### src/rtl/ap_hs_pkg.sv
// rtl/ap_hs_pkg.sv - shared widths, record layout and queue-op encoding for the ap_ctrl_hs tracker
package ap_hs_pkg;

  localparam int AP_HS_TS_W    = 32;
  localparam int AP_HS_ID_W    = 16;
  localparam int AP_HS_STALL_W = 16;

  // One completed transaction as it leaves on the record stream (MSB first).
  typedef struct packed {
    logic [AP_HS_STALL_W-1:0] stall;
    logic [AP_HS_ID_W-1:0]    id;
    logic [AP_HS_TS_W-1:0]    latency;
    logic [AP_HS_TS_W-1:0]    start_ts;
  } ap_hs_rec_t;

  localparam int REC_W = $bits(ap_hs_rec_t);

  // What the start-time queue does in a given cycle.
  typedef enum logic [1:0] {
    Q_HOLD = 2'd0,
    Q_PUSH = 2'd1,
    Q_POP  = 2'd2,
    Q_SWAP = 2'd3
  } ap_hs_qop_t;

  // Record width for a non-default timestamp width (same field order as ap_hs_rec_t).
  function automatic int ap_hs_rec_w(input int ts_w);
    return 2 * ts_w + AP_HS_ID_W + AP_HS_STALL_W;
  endfunction

endpackage

### src/rtl/ap_hs_rec_fifo.sv
// rtl/ap_hs_rec_fifo.sv - synchronous record FIFO with full/empty, write accepted when full if a pop happens the same cycle
module ap_hs_rec_fifo
  import ap_hs_pkg::*;
#(
  parameter int WIDTH = REC_W,
  parameter int DEPTH = 8
) (
  input  logic             clk,
  input  logic             rst_n,
  input  logic             wr_tvalid,
  input  logic [WIDTH-1:0] wr_tdata,
  output logic             rd_tvalid,
  input  logic             rd_tready,
  output logic [WIDTH-1:0] rd_tdata,
  output logic             full,
  output logic             empty
);

  localparam int AW = $clog2(DEPTH);

  logic [WIDTH-1:0] mem [DEPTH];
  logic [AW:0]      wr_ptr;
  logic [AW:0]      rd_ptr;
  logic             do_wr;
  logic             do_rd;

  // Extra pointer bit distinguishes full from empty when the index bits match.
  assign empty     = (wr_ptr == rd_ptr);
  assign full      = (wr_ptr[AW] != rd_ptr[AW]) && (wr_ptr[AW-1:0] == rd_ptr[AW-1:0]);
  assign do_rd     = rd_tready & ~empty;
  assign do_wr     = wr_tvalid & (~full | do_rd);
  assign rd_tvalid = ~empty;
  assign rd_tdata  = mem[rd_ptr[AW-1:0]];

  // Advance read/write pointers on accepted pops and writes.
  always_ff @(posedge clk or negedge rst_n) begin
    if (!rst_n) begin
      wr_ptr <= '0;
      rd_ptr <= '0;
    end else begin
      if (do_wr) wr_ptr <= wr_ptr + (AW+1)'(1);
      if (do_rd) rd_ptr <= rd_ptr + (AW+1)'(1);
    end
  end

  // Record storage; contents are only meaningful behind a valid pointer so no reset is needed.
  always_ff @(posedge clk) begin
    if (do_wr) mem[wr_ptr[AW-1:0]] <= wr_tdata;
  end

endmodule

### src/rtl/ap_hs_txn_tracker.sv
// rtl/ap_hs_txn_tracker.sv - pairs ap_ctrl_hs starts with completions and streams one timestamped record per transaction
// Optional build macro: AP_HS_STALL_CNT_EN adds a per-transaction count of ap_start-without-ap_ready cycles.
module ap_hs_txn_tracker
  import ap_hs_pkg::*;
#(
  parameter int  TS_W    = AP_HS_TS_W,
  parameter int  MAX_OUT = 4,
  parameter int  DEPTH   = 8,
  localparam int RW      = ap_hs_rec_w(TS_W)
) (
  input  logic          ap_clk,
  input  logic          ap_rst_n,
  input  logic          ap_start,
  input  logic          ap_ready,
  input  logic          ap_done,
  input  logic          ap_continue,
  input  logic          finish,
  output logic          rec_valid,
  input  logic          rec_ready,
  output logic [RW-1:0] rec_data,
  output logic [15:0]   txn_count,
  output logic [15:0]   drop_cnt,
  output logic          err_overrun,
  output logic          err_underrun,
  output logic          idle
);

  localparam int QPW = (MAX_OUT > 1) ? $clog2(MAX_OUT) : 1;
  localparam int QCW = $clog2(MAX_OUT + 1);

  logic [TS_W-1:0] cyc_cnt;

  // Start queue: circular buffer of start timestamps and ids.
  logic [TS_W-1:0] q_ts [MAX_OUT];
  logic [15:0]     q_id [MAX_OUT];
  logic [QPW-1:0]  q_rd;
  logic [QPW-1:0]  q_wr;
  logic [QCW-1:0]  q_cnt;
  logic            q_empty;
  logic            q_full;

  logic            acc;
  logic            done;
  logic            push;
  logic            pop;
  logic            overrun_set;
  logic            underrun_set;
  logic            rec_wr;
  logic            drop;
  ap_hs_qop_t      qop;

  logic [TS_W-1:0] head_ts;
  logic [15:0]     head_id;
  logic [15:0]     head_stall;
  logic [RW-1:0]   rec_in;
  logic            fifo_full;
  logic            fifo_empty;

  assign acc     = ap_start & ap_ready & ~finish;
  assign done    = ap_done & ap_continue & ~finish;
  assign q_empty = (q_cnt == '0);
  assign q_full  = (q_cnt == QCW'(MAX_OUT));

  // A DONE meeting an ACC on an empty queue bypasses storage; a DONE frees a slot so ACC may push even when full.
  assign pop          = done & ~q_empty;
  assign push         = acc & (q_empty ? ~done : (~q_full | done));
  assign overrun_set  = acc & q_full & ~done;
  assign underrun_set = done & q_empty & ~acc;
  assign rec_wr       = done & (acc | ~q_empty);
  assign drop         = rec_wr & fifo_full & ~(rec_valid & rec_ready);

  // Classify the queue operation for this cycle.
  always_comb begin
    qop = Q_HOLD;
    if (push && pop)  qop = Q_SWAP;
    else if (push)    qop = Q_PUSH;
    else if (pop)     qop = Q_POP;
  end

  // Free-running cycle counter used as the timestamp base.
  always_ff @(posedge ap_clk or negedge ap_rst_n) begin
    if (!ap_rst_n) cyc_cnt <= '0;
    else           cyc_cnt <= cyc_cnt + TS_W'(1);
  end

  // Queue pointers and occupancy.
  always_ff @(posedge ap_clk or negedge ap_rst_n) begin
    if (!ap_rst_n) begin
      q_rd  <= '0;
      q_wr  <= '0;
      q_cnt <= '0;
    end else begin
      case (qop)
        Q_PUSH: begin
          q_wr  <= (q_wr == QPW'(MAX_OUT - 1)) ? '0 : q_wr + QPW'(1);
          q_cnt <= q_cnt + QCW'(1);
        end
        Q_POP: begin
          q_rd  <= (q_rd == QPW'(MAX_OUT - 1)) ? '0 : q_rd + QPW'(1);
          q_cnt <= q_cnt - QCW'(1);
        end
        Q_SWAP: begin
          q_wr  <= (q_wr == QPW'(MAX_OUT - 1)) ? '0 : q_wr + QPW'(1);
          q_rd  <= (q_rd == QPW'(MAX_OUT - 1)) ? '0 : q_rd + QPW'(1);
        end
        default: ;
      endcase
    end
  end

  // Capture start timestamp and id of each queued transaction.
  always_ff @(posedge ap_clk or negedge ap_rst_n) begin
    if (!ap_rst_n) begin
      for (int i = 0; i < MAX_OUT; i++) begin
        q_ts[i] <= '0;
        q_id[i] <= '0;
      end
    end else if (push) begin
      q_ts[q_wr] <= cyc_cnt;
      q_id[q_wr] <= txn_count;
    end
  end

`ifdef AP_HS_STALL_CNT_EN
  logic [15:0] stall_run;
  logic [15:0] q_stall [MAX_OUT];

  // Count cycles the DUT is offered a start but not ready; restarts at every accepted handshake.
  always_ff @(posedge ap_clk or negedge ap_rst_n) begin
    if (!ap_rst_n)                                                   stall_run <= '0;
    else if (acc)                                                    stall_run <= '0;
    else if (ap_start && !ap_ready && !finish && stall_run != 16'hFFFF) stall_run <= stall_run + 16'd1;
  end

  // Store the stall count alongside the start timestamp.
  always_ff @(posedge ap_clk or negedge ap_rst_n) begin
    if (!ap_rst_n) begin
      for (int i = 0; i < MAX_OUT; i++) q_stall[i] <= '0;
    end else if (push) begin
      q_stall[q_wr] <= stall_run;
    end
  end

  assign head_stall = q_empty ? stall_run : q_stall[q_rd];
`else
  assign head_stall = '0;
`endif

  // Build the record from the queue head, or from the current cycle for a bypassed transaction.
  always_comb begin
    head_ts = q_empty ? cyc_cnt : q_ts[q_rd];
    head_id = q_empty ? txn_count : q_id[q_rd];
    rec_in  = {head_stall, head_id, cyc_cnt - head_ts, head_ts};
  end

  // Transaction count, drop count and sticky error flags.
  always_ff @(posedge ap_clk or negedge ap_rst_n) begin
    if (!ap_rst_n) begin
      txn_count    <= '0;
      drop_cnt     <= '0;
      err_overrun  <= 1'b0;
      err_underrun <= 1'b0;
    end else begin
      if (acc && !overrun_set)          txn_count    <= txn_count + 16'd1;
      if (drop && drop_cnt != 16'hFFFF) drop_cnt     <= drop_cnt + 16'd1;
      if (overrun_set)                  err_overrun  <= 1'b1;
      if (underrun_set)                 err_underrun <= 1'b1;
    end
  end

  ap_hs_rec_fifo #(
    .WIDTH (RW),
    .DEPTH (DEPTH)
  ) u_rec_fifo (
    .clk       (ap_clk),
    .rst_n     (ap_rst_n),
    .wr_tvalid (rec_wr),
    .wr_tdata  (rec_in),
    .rd_tvalid (rec_valid),
    .rd_tready (rec_ready),
    .rd_tdata  (rec_data),
    .full      (fifo_full),
    .empty     (fifo_empty)
  );

  assign idle = q_empty & fifo_empty;

endmodule

### config.mk
export PLATFORM = ihp-sg13g2
export DESIGN_NAME = ap_hs_txn_tracker
export DESIGN_NICKNAME = d
export VERILOG_FILES = /design/src/rtl/ap_hs_pkg.sv /design/src/rtl/ap_hs_rec_fifo.sv /design/src/rtl/ap_hs_txn_tracker.sv
export SDC_FILE = /design/constraint.sdc
export NUM_CORES = 1
export LEC_CHECK = 0
export BUFFER_PORTS_ARGS = -buffer_cell sg13g2_buf_2
export CAP_MARGIN = 15
export CORE_UTILIZATION = 42
export CTS_CLUSTER_DIAMETER = 150
export DETAILED_ROUTE_END_ITERATION = 10
export PLACE_DENSITY = 0.74
export SLEW_MARGIN = 20
export SYNTH_ARGS = -nofsm -noshare
export SYNTH_HDL_FRONTEND = slang
export SYNTH_SLANG_ARGS = --single-unit
### constraint.sdc
create_clock -name ap_clk -period 2.4 [get_ports ap_clk]
set_input_delay 0.36 -clock ap_clk [delete_from_list [all_inputs] [get_ports ap_clk]]
set_output_delay 0.36 -clock ap_clk [all_outputs]
set_load 0.005 [all_outputs]
==> results of run 1 <==
==> power groups by stage <==
stage,Combinational (uW),Clock (uW),Sequential [uW]
after global placement,12700,0,25000
after detailed placement,12900,0,25100
final,13400,15700,25000
after CTS,13100,15800,25000
after global routing,14400,16400,25100
after floorplan,9910,0,24700
==> repair_timing <==
item                                   CTS  global route
endpoints found under the hold margin    0             1
gates resized for setup                 20            88
hold buffers                             0             1
setup buffers                           16            35
setup endpoints to repair              104           239
pin swaps                               19            47
==> placed cells by master, fill, tap and decap left out, types with 4 or more instances in the layout <==
| cell type | Yosys | final |
|---|---|---|
| nand2_2 | 2 | 4 |
| nand3_1 | 33 | 33 |
| and4_1 | 5 | 5 |
| buf_2 | 43 | 225 |
| dfrbpq_1 | 913 | 910 |
| nand2_1 | 732 | 730 |
| nor2_1 | 84 | 82 |
| a21o_1 | 19 | 18 |
| a21oi_2 | 3 | 5 |
| a21oi_1 | 98 | 96 |
| nor2b_1 | 10 | 9 |
| tiehi | 1 | 640 |
| tielo | 1 | 16 |
| a221oi_1 | 13 | 13 |
| and2_1 | 49 | 48 |
| inv_1 | 40 | 41 |
| buf_16 | 7 | 180 |
| xnor2_1 | 83 | 83 |
| and3_1 | 9 | 9 |
| nor3_1 | 18 | 16 |
| o21ai_1 | 708 | 708 |
| mux4_1 | 208 | 208 |
| nand4_1 | 14 | 14 |
| buf_4 | 21 | 65 |
| xor2_1 | 30 | 30 |
| buf_1 | 363 | 487 |
| a22oi_1 | 8 | 8 |
| buf_8 | 23 | 40 |
| mux2_1 | 256 | 256 |
| nand2b_1 | 28 | 28 |
| nor3_2 | 2 | 4 |
| or2_1 | 12 | 12 |
==> cell type report <==
class | count | area (sq um) | share of cell area
Clock buffer | 178 | 8070 | 0.0847
Clock inverter | 1 | 5.44 | 0.0000571
Inverter | 41 | 225 | 0.00236
Multi-Input combinational cell | 2437 | 30000 | 0.314
Sequential cell | 913 | 44700 | 0.469
Tie cell | 656 | 4760 | 0.0499
Timing Repair Buffer | 820 | 7570 | 0.0794
==> cell families after synthesis <==
family / Yosys count
other: 2
buffers and inverters: 498
XOR/XNOR: 113
AO/OA/AOI/OAI: 849
flip-flops: 913
AND/OR/NAND/NOR: 1011
multiplexers: 464
==> worst min path at each step <==
stage | end | slack (ns) | cells past startpoint
floorplan | u_rec_fifo.mem[0][60]$_DFFE_PP_ | 0.26 | 2
global placement | u_rec_fifo.mem[5][53]$_DFFE_PP_ | 0.27 | 2
finish | err_underrun$_DFFE_PN0P_ | 0.24 | 4
CTS | u_rec_fifo.rd_ptr[0]$_DFFE_PN0P_ | 0.15 | 3
global route | err_underrun$_DFFE_PN0P_ | 0.02 | 4
detailed placement | u_rec_fifo.mem[1][48]$_DFFE_PP_ | 0.28 | 2
==> per-layer routing <==
layer,up-vias,global-route usage,routed length (microns)
Metal5,-,0,9
Metal4,2,0.00109,3900
Metal3,585,0.138,65200
Metal2,14500,0.212,80400
Metal1,15900,-,-
==> worst max-delay path: stages (launching register included) <==
cell and delay (ns):
dfrbpq_2 0.18, buf_8 0.09, buf_16 0.08, buf_8 0.07
mux4_1 0.27, buf_1 0.11, o21ai_1 0.07, a21o_1 0.15
a22oi_1 0.19, nor2b_1 0.15, and4_1 0.20, buf_2 0.10
nor3_2 0.04, o21ai_1 0.18, buf_2 0.14, nand3_1 0.08
nand3b_1 0.06, buf_4 0.12, buf_1 0.07, o21ai_1 0.06
==> state kept, by name (all words and copies together) (netlist names), 3 cells and up <==
signal             cells
u_rec_fifo.mem       640
cyc_cnt               32
q_ts                 128
q_id                  64
u_rec_fifo.wr_ptr      4
u_rec_fifo.rd_ptr      4
txn_count             16
drop_cnt              16
q_cnt                  3
==> metrics by stage <==
step | std cells | util | total power [uW]
2_1_floorplan | 4504 | - | 34600
5_1_grt | 5046 | 0.510 | 55900
3_3_place_gp | 4816 | 0.463 | 37700
4_1_cts | 5011 | 0.507 | 53800
3_5_place_dp | 4816 | 0.463 | 38000
6_report | 5046 | 0.510 | 54100
==> flow_metrics.tcl, run 1 <==
set metrics [dict create \
    area_delta_synth_final_pct 20.6 \
    setup_viol 39 \
    viasPerCell 6.15 \
    post-route-min-period_ns 2.50 \
    drtIter0Drc 1733 \
    synthTopCellsByArea "dfrbpq_1 57%, mux4_1 10%, o21ai_1 8.1%" \
    cts-root-buf "buf_16" \
    p_per_area_nw_per_um2 567 \
    synth_simple_gate_area_frac 0.0991 \
    status "finished, violations left" \
    wirelength_microns 150000 \
    grt_pass1_wl_microns 229000 \
    r2r_start "q_rd[1]$_DFFE_PN0P_" \
    final_area_sq_um 95300 \
    core_region_area_sq_um 187000 \
    path_max_fanout 8 \
    die_x_microns 469 \
    vias 31000 \
    drive_gt1_frac 0.107 \
    rsz0062_at_grt "yes" \
    clk_pin_slew_worst_paths_ns 0.03 \
    synth_seq_area_share 0.566 \
    synth-main-ff-cell "dfrbpq_1" \
    antenna_found_initial 0 \
    crit_path_start "q_rd[1]$_DFFE_PN0P_" \
    placed_cell_area_sq_um 86400 \
    clockPowerShare 0.291 \
    hp-class "in -> reg" \
    end_kind "flip-flop" \
    power_frac_seq 0.462 \
    synth.distinct_cells 41 \
    setup_tns_ns -1.87 \
    swShare 0.221 \
    hold_start "finish" \
    yosysWarnings 1 \
    synth_seq_cells 913 \
    cp.arrival_ns 2.79 \
    antenna_cells 0 \
    first_global_vias 32000 \
    die-area_sq_um 220000 \
    overflow 0 \
    synth.most_common_cell "dfrbpq_1" \
    clkSinkCount 913 \
    ant_nets 0 \
    violations "max-fanout violations, negative setup slack" \
    cp-endpoint "u_rec_fifo.mem[6][53]$_DFFE_PP_" \
    net-switching-power_uw 12000 \
    synth_compound_area_frac 0.0996 \
    synth_top_area_frac 0.566 \
    taps 0 \
    ir_drop_v 0.0151 \
    max_freq_mhz 400 \
    comb_power_share 0.248 \
    ios 140 \
    post-route-period-util 1.04 \
    tightestPinTransition_ns 0.609 \
    port_buffers 123 \
    synth-xor-area-share 0.0207 \
    clockBufferDepth 4 \
    synth_comb_area_leader "multiplexers" \
    cts_buffers 164 \
    clock_latency_ns 0.43 \
    slew_headroom 0.757 \
    cts_max_level 5 \
    drt_pass1_iterations 4 \
    skew_ns 0.0501 \
    grt_usage 0.0861 \
    reg2reg_slack_ns -0.1 \
    fillerInstances 9754 \
    synth_common_cells "913 x dfrbpq_1, 732 x nand2_1, 708 x o21ai_1" \
    grt_max_degree 17 \
    required_ns 2.69 \
    hold_slack_ns 0.236 \
    syn_area_per_cell_sq_um 20.5 \
    dp.final_hpwl_microns 111000 \
    gp_congestion 0.484 \
    power.leakage_uw 6.43 \
    drv_fanout 1 \
    syn_area_sq_um 79100 \
    cts_tree "done" \
    synth_top_cell_by_area "dfrbpq_1" \
    maxSlewViolCount 0 \
    nets 5041 \
    setup_ws_ns -0.0988 \
    r2r.worst_path.cells 19 \
    drt-wirelength-per-cell_microns 29.6 \
    pre_cts_ws_ns -0.212 \
    hold_violations 0 \
    row_count 114 \
    crit_type "reg -> reg" \
    muxShareOfSynthArea 0.159 \
    maxCapViolCount 0 \
    start_kind "flip-flop" \
    syn_inst 3850 \
    internal_power_uw 42100 \
    initial_core_util 0.423 \
    r2r-end "u_rec_fifo.mem[6][53]$_DFFE_PP_" \
    drc 0 \
    fp.dieH_microns 469 \
]
Note: power is estimated with default switching activity, not from simulation.
==> run 2: changes to the inputs <==
--- a/config.mk
+++ b/config.mk
@@ -7,11 +7,13 @@
 export LEC_CHECK = 0
 export BUFFER_PORTS_ARGS = -buffer_cell sg13g2_buf_2
 export CAP_MARGIN = 15
+export CORE_MARGIN = 20
 export CORE_UTILIZATION = 42
 export CTS_CLUSTER_DIAMETER = 150
 export DETAILED_ROUTE_END_ITERATION = 10
-export PLACE_DENSITY = 0.74
+export PLACE_DENSITY = 0.73
 export SLEW_MARGIN = 20
 export SYNTH_ARGS = -nofsm -noshare
 export SYNTH_HDL_FRONTEND = slang
+export SYNTH_HIERARCHICAL = 1
 export SYNTH_SLANG_ARGS = --single-unit
==> flow_metrics.tcl, run 2 <==
set metrics [dict create \
    setup_viol 64 \
    cts_buffers 181 \
    path_max_fanout 6 \
    synth_top_area_frac 0.558 \
    port_buffers 139 \
    power_frac_seq 0.483 \
    viasPerCell 6.14 \
    violations "max-fanout violations, negative setup slack" \
    row_count 122 \
    rsz0062_at_grt "yes" \
    overflow 0 \
    status "finished, violations left" \
    cts_tree "done" \
    post-route-min-period_ns 2.71 \
    grt_pass1_wl_microns 245000 \
    critPathSlowestCell "a221oi_1" \
    skew_ns 0.0383 \
    core_region_area_sq_um 215000 \
    nets 4791 \
    cts-root-buf "buf_16" \
    cts_max_level 5 \
    dp.final_hpwl_microns 120000 \
    synth_seq_cells 1041 \
    clkSinkCount 1041 \
    synth_common_cells "1,045 x mux2_1, 1,041 x dfrbpq_1, 249 x buf_1" \
    reg2reg_slack_ns -0.31 \
    hold_violations 0 \
    maxSlewViolCount 0 \
    first_global_vias 32400 \
    vias 29400 \
    layout_commonest_cell "mux2_1" \
    p_per_area_nw_per_um2 547 \
    synth-main-ff-cell "dfrbpq_1" \
    antenna_found_initial 0 \
    internal_power_uw 47000 \
    required_ns 2.70 \
    taps 0 \
    fin_util 0.501 \
    drtIter0Drc 1087 \
    largest_reg_flops 768 \
    antenna_cells 0 \
    yosysWarnings 4 \
    gp_congestion 0.485 \
    cp.arrival_ns 3.00 \
    setup_ws_ns -0.307 \
    final_cell_mix "1,045 x mux2_1, 1,038 x dfrbpq_1, 768 x tiehi" \
    swShare 0.201 \
    clk_pin_slew_worst_paths_ns 0.02 \
    die-area_sq_um 256000 \
    comb_power_share 0.232 \
    ios 140 \
    area_delta_synth_final_pct 17.8 \
    wirelength_microns 162000 \
    maxCapViolCount 0 \
    net-switching-power_uw 11900 \
    hp-class "reg -> reg" \
    die_x_microns 506 \
    drt_pass1_iterations 5 \
    grt_max_degree 17 \
    critPathMaxStageDelay_ns 0.27 \
    tightestPinTransition_ns 0.552 \
    drc 0 \
    drt-wirelength-per-cell_microns 33.9 \
    final_cells 4789 \
    slew_headroom 0.780 \
    start_kind "flip-flop" \
    post-route-period-util 1.13 \
    synthTopCellsByArea "dfrbpq_1 56%, mux2_1 21%, mux4_1 10%" \
    max_freq_mhz 369 \
    synth.most_common_cell "mux2_1" \
    clockBufferDepth 4 \
    dp.cells 4572 \
    power.leakage_uw 7.53 \
    ant_nets 0 \
    initial_core_util 0.425 \
    synth_seq_area_share 0.558 \
    crit_type "reg -> reg" \
    drive_gt1_frac 0.119 \
    clockPowerShare 0.286 \
    ir_drop_v 0.0227 \
    syn_area_sq_um 91400 \
    end_kind "flip-flop" \
    grt_usage 0.0803 \
    fillerInstances 11200 \
    synth.distinct_cells 36 \
    path_cells "buf_8 -> mux4_1 -> xnor2_1 -> nand4_1 -> a221oi_1 -> a21o_1 -> nand3_1 -> buf_4 -> a21oi_2 -> o21ai_1 -> a221oi_1 -> buf_2 -> a21oi_1 -> xor2_1 -> buf_2 -> mux2_1" \
    clock_latency_ns 0.43 \
    syn_inst 3444 \
    synth_top_cell_by_area "dfrbpq_1" \
    fp.dieH_microns 506 \
    syn_area_per_cell_sq_um 26.5 \
    drv_fanout 1 \
]
## run 2: per-layer routing
layer   track usage  up-vias  wire length (microns)
Metal1            -    15400                      -
Metal2        0.194    13700                  88300
Metal3        0.132      317                  71900
Metal4     0.000417        2                   2050
Metal5            0        -                     10
## run 2: what timing repair did
item,CTS,global route
gates resized for setup,25,48
setup buffers,19,10
endpoints found under the setup margin,179,570
pin swaps,19,22
hold endpoints to repair,0,0
hold buffers,0,0
## run 2: area by class of cell
class	instances	area [sq um]	share of cell area
tie	784	5690	0.0529
inverter	35	191	0.00177
timing repair buffer	748	7030	0.0653
multi-input combinational	1992	35200	0.327
sequential	1041	51000	0.474
clock inverter	1	5.44	0.0000506
clock buffer	188	8510	0.0791
## run 2: path summary, 6_finish.rpt
kind | from | endpoint | depth (start not counted)
setup reg to reg | q_rd[1]$_DFFE_PN0P_ | u_rec_fifo/mem[2][61]$_DFFE_PP_ | 16
hold reg to reg | q_ts[62]$_DFFE_PN0P_ | q_ts[62]$_DFFE_PN0P_ | 2
min in group asynchronous | ap_rst_n | q_ts[43]$_DFFE_PN0P_ | 2
max in group asynchronous | ap_rst_n | q_id[38]$_DFFE_PN0P_ | 5
hold / removal | q_ts[62]$_DFFE_PN0P_ | q_ts[62]$_DFFE_PN0P_ | 2
setup / recovery | q_rd[1]$_DFFE_PN0P_ | u_rec_fifo/mem[2][61]$_DFFE_PP_ | 16
## run 2: kinds of logic after synthesis
kind of cell | after synthesis | synth area share
AO/OA/AOI/OAI | 200 | 0.0211
XOR/XNOR | 119 | 0.0189
buffers and inverters | 409 | 0.0576
flip-flops | 1041 | 0.558
multiplexers | 1285 | 0.308
other | 2 | 0.000159
AND/OR/NAND/NOR | 388 | 0.0365
## run 2: power by group through the flow
stage          registers, uW  logic (uW)  clock network, uW
2_1_floorplan          28100       10500                  0
3_3_place_gp           28500       13400                  0
3_5_place_dp           28600       13500                  0
4_1_cts                28400       13700              16900
5_1_grt                28600       14600              17600
6_report               28400       13600              16800
## run 2: stage by stage
step                      power, uW  instance area, sq um  setup WS [ns]  hold WS [ns]  setup TNS, ns
final                         58800                108000         -0.307         0.279          -9.08
after global routing          60700                108000         -0.378         0.216         -16.60
after CTS                     59000                107000         -0.230         0.187          -5.07
after detailed placement      42100                 98600         -0.379         0.277         -13.77
after global placement        41900                 98600         -0.317         0.272          -9.66
after floorplan               38600                 97000         0.0155         0.262              0
## run 2: worst max-delay path: cells and delay by family, from the launching register on
kind,cells,cell delay [ns]
XOR/XNOR,2,0.24
flip-flops,1,0.20
buffers and inverters,4,0.51
multiplexers,2,0.36
AND/OR/NAND/NOR,2,0.39
AO/OA/AOI/OAI,6,0.85
==> run 3: changes to the inputs <==
--- a/config.mk
+++ b/config.mk
@@ -11,7 +11,8 @@
 export CORE_UTILIZATION = 42
 export CTS_CLUSTER_DIAMETER = 150
 export DETAILED_ROUTE_END_ITERATION = 10
-export PLACE_DENSITY = 0.73
+export GPL_ROUTABILITY_DRIVEN = 0
+export PLACE_DENSITY = 0.71
 export SLEW_MARGIN = 20
 export SYNTH_ARGS = -nofsm -noshare
 export SYNTH_HDL_FRONTEND = slang
==> constraint.sdc (replaced) <==
create_clock -name ap_clk -period 2.5 [get_ports ap_clk]
set_input_delay 0.625 -clock ap_clk [delete_from_list [all_inputs] [get_ports ap_clk]]
set_output_delay 0.625 -clock ap_clk [all_outputs]
set_load 0.005 [all_outputs]
==> flow_metrics.tcl, run 3 (same netlist as run 2, synthesis figures left out) <==
set metrics [dict create \
    status "finished, violations left" \
    violations "max-fanout violations, negative setup slack" \
    setup_ws_ns -0.217 \
    start_kind "flip-flop" \
    drive_gt1_frac 0.118 \
    clkSinkCount 1041 \
    wl_metal4_microns 2110 \
    taps 0 \
    multiInputGateArea_sq_um 35200 \
    cts_tree "done" \
    drt_pass1_iterations 5 \
    final_area_sq_um 107000 \
    antenna_found_initial 2 \
    clock_latency_ns 0.42 \
    hold_buffers 0 \
    cp.arrival_ns 3.00 \
    area_delta_synth_final_pct 17.4 \
    required_ns 2.78 \
    route.layer.metal2.wl_microns 87600 \
    initial_core_util 0.425 \
    path_max_fanout 8 \
    setup_viol 81 \
    maxCapViolCount 0 \
    post-route-min-period_ns 2.72 \
    die-area_sq_um 256000 \
    critPathSlowestCell "a221oi_1" \
    antenna_cells 0 \
    critPathMaxStageDelay_ns 0.26 \
    routed-wl-metal3_microns 74500 \
    clockBufferDepth 4 \
    vias 29200 \
    port_buffers 139 \
    row_count 122 \
    nets 4753 \
    dp.cells 4532 \
    max_freq_mhz 368 \
    largest_reg_flops 768 \
    crit_type "reg -> reg" \
    post-route-period-util 1.09 \
    core_region_area_sq_um 215000 \
    cts_max_level 5 \
    cts-root-buf "buf_16" \
    crit_family "compound AO/OA/AOI/OAI gates" \
    end_kind "flip-flop" \
    die_x_microns 506 \
    drtIter0Drc 1285 \
    first_global_vias 32000 \
    hp-class "reg -> reg" \
    maxSlewViolCount 0 \
    rsz0062_at_grt "yes" \
    drc 0 \
    drv_fanout 1 \
    grt_pass1_wl_microns 246000 \
    drt-wirelength-per-cell_microns 34.6 \
    setup_tns_ns -9.67 \
    fp.dieH_microns 506 \
    hold_violations 0 \
    power.leakage_uw 7.55 \
    ir_drop_v 0.00785 \
    final_cell_mix "1,045 x mux2_1, 1,039 x dfrbpq_1, 768 x tiehi" \
    grt_max_degree 17 \
    viasPerCell 6.14 \
    register_area_sq_um 51000 \
    slew_headroom 0.716 \
    ant_nets 0 \
    overflow 0 \
    dp.final_hpwl_microns 122000 \
    ios 140 \
    tightestPinTransition_ns 0.712 \
    skew_ns 0.0182 \
    fillerInstances 11100 \
    crit_buf_inv 6 \
    path_cells "buf_1 -> buf_8 -> mux4_1 -> nand2b_1 -> a221oi_1 -> buf_2 -> o21ai_1 -> nand4_1 -> nand3_1 -> buf_4 -> a21oi_2 -> o21ai_1 -> a221oi_1 -> buf_2 -> o21ai_1 -> a221oi_1 -> buf_2 -> mux2_1" \
    clk_pin_slew_worst_paths_ns 0.02 \
    layout_commonest_cell "mux2_1" \
    p_per_area_nw_per_um2 524 \
    final_cells 4748 \
    grt_usage 0.0811 \
    placed_cell_area_sq_um 98400 \
    wirelength_microns 164000 \
    cts_buffers 180 \
]
run 3: cell count changes in the layout (fill, tap and decap cells not counted), moves of 2 or more:
cell / delta
buf_1: -33
buf_2: -9
buf_16: -3
buf_8: +3
and3_1: +2
and3_2: -2
run 3: layer usage:
metal / up-vias / part of all wire / global-route usage
Metal2: 13500 / 0.53 / 0.193
Metal4: 2 / 0.013 / 0.000160
Metal5: - / 0.00015 / 0
Metal3: 343 / 0.45 / 0.136
Metal1: 15300 / - / -
run 3: timing repair:
item,CTS,global route
endpoints found under the setup margin,99,198
pin swaps,10,29
resized for setup,6,42
cloned,0,0
setup buffers,15,18
run 3: path summary, 6_finish.rpt:
path / from / end / slack [ns] / cells after the start
worst max-delay path: q_rd[1]$_DFFE_PN0P_ / u_rec_fifo/mem[5][63]$_DFFE_PP_ / -0.22 / 18
max in group asynchronous: ap_rst_n / q_ts[25]$_DFFE_PN0P_ / 1.30 / 4
worst min register to register: err_overrun$_DFFE_PN0P_ / err_overrun$_DFFE_PN0P_ / 0.28 / 1
worst min-delay path: err_overrun$_DFFE_PN0P_ / err_overrun$_DFFE_PN0P_ / 0.28 / 1
worst max register to register: q_rd[1]$_DFFE_PN0P_ / u_rec_fifo/mem[5][63]$_DFFE_PP_ / -0.22 / 18
min in group asynchronous: ap_rst_n / u_rec_fifo/rd_ptr[1]$_DFFE_PN0P_ / 0.65 / 2
run 3: area by class of cell:
class                   instances  share of cell area
multi-input cells            1992               0.328
clock buffers                 184              0.0778
inverters                      35             0.00178
repair buffers                711              0.0636
clock inverters                 1           0.0000508
flip-flops and latches       1041               0.476
tie cells                     784              0.0531
run 3: report_power, final:
group	internal, uW	switching [uW]
sequential	26300	984
clock	10700	5230
combinational	7830	5150
total	44800	11400
run 3: per-stage QoR:
stage | hold slack, ns | utilization | worst slack [ns] | power [uW]
after floorplan | 0.262 | - | 0.0454 | 37100
after global placement | 0.271 | 0.458 | -0.317 | 40100
after detailed placement | 0.277 | 0.458 | -0.357 | 40200
after CTS | 0.285 | 0.497 | -0.210 | 56300
after global routing | 0.298 | 0.499 | -0.379 | 58000
final | 0.284 | 0.499 | -0.217 | 56200
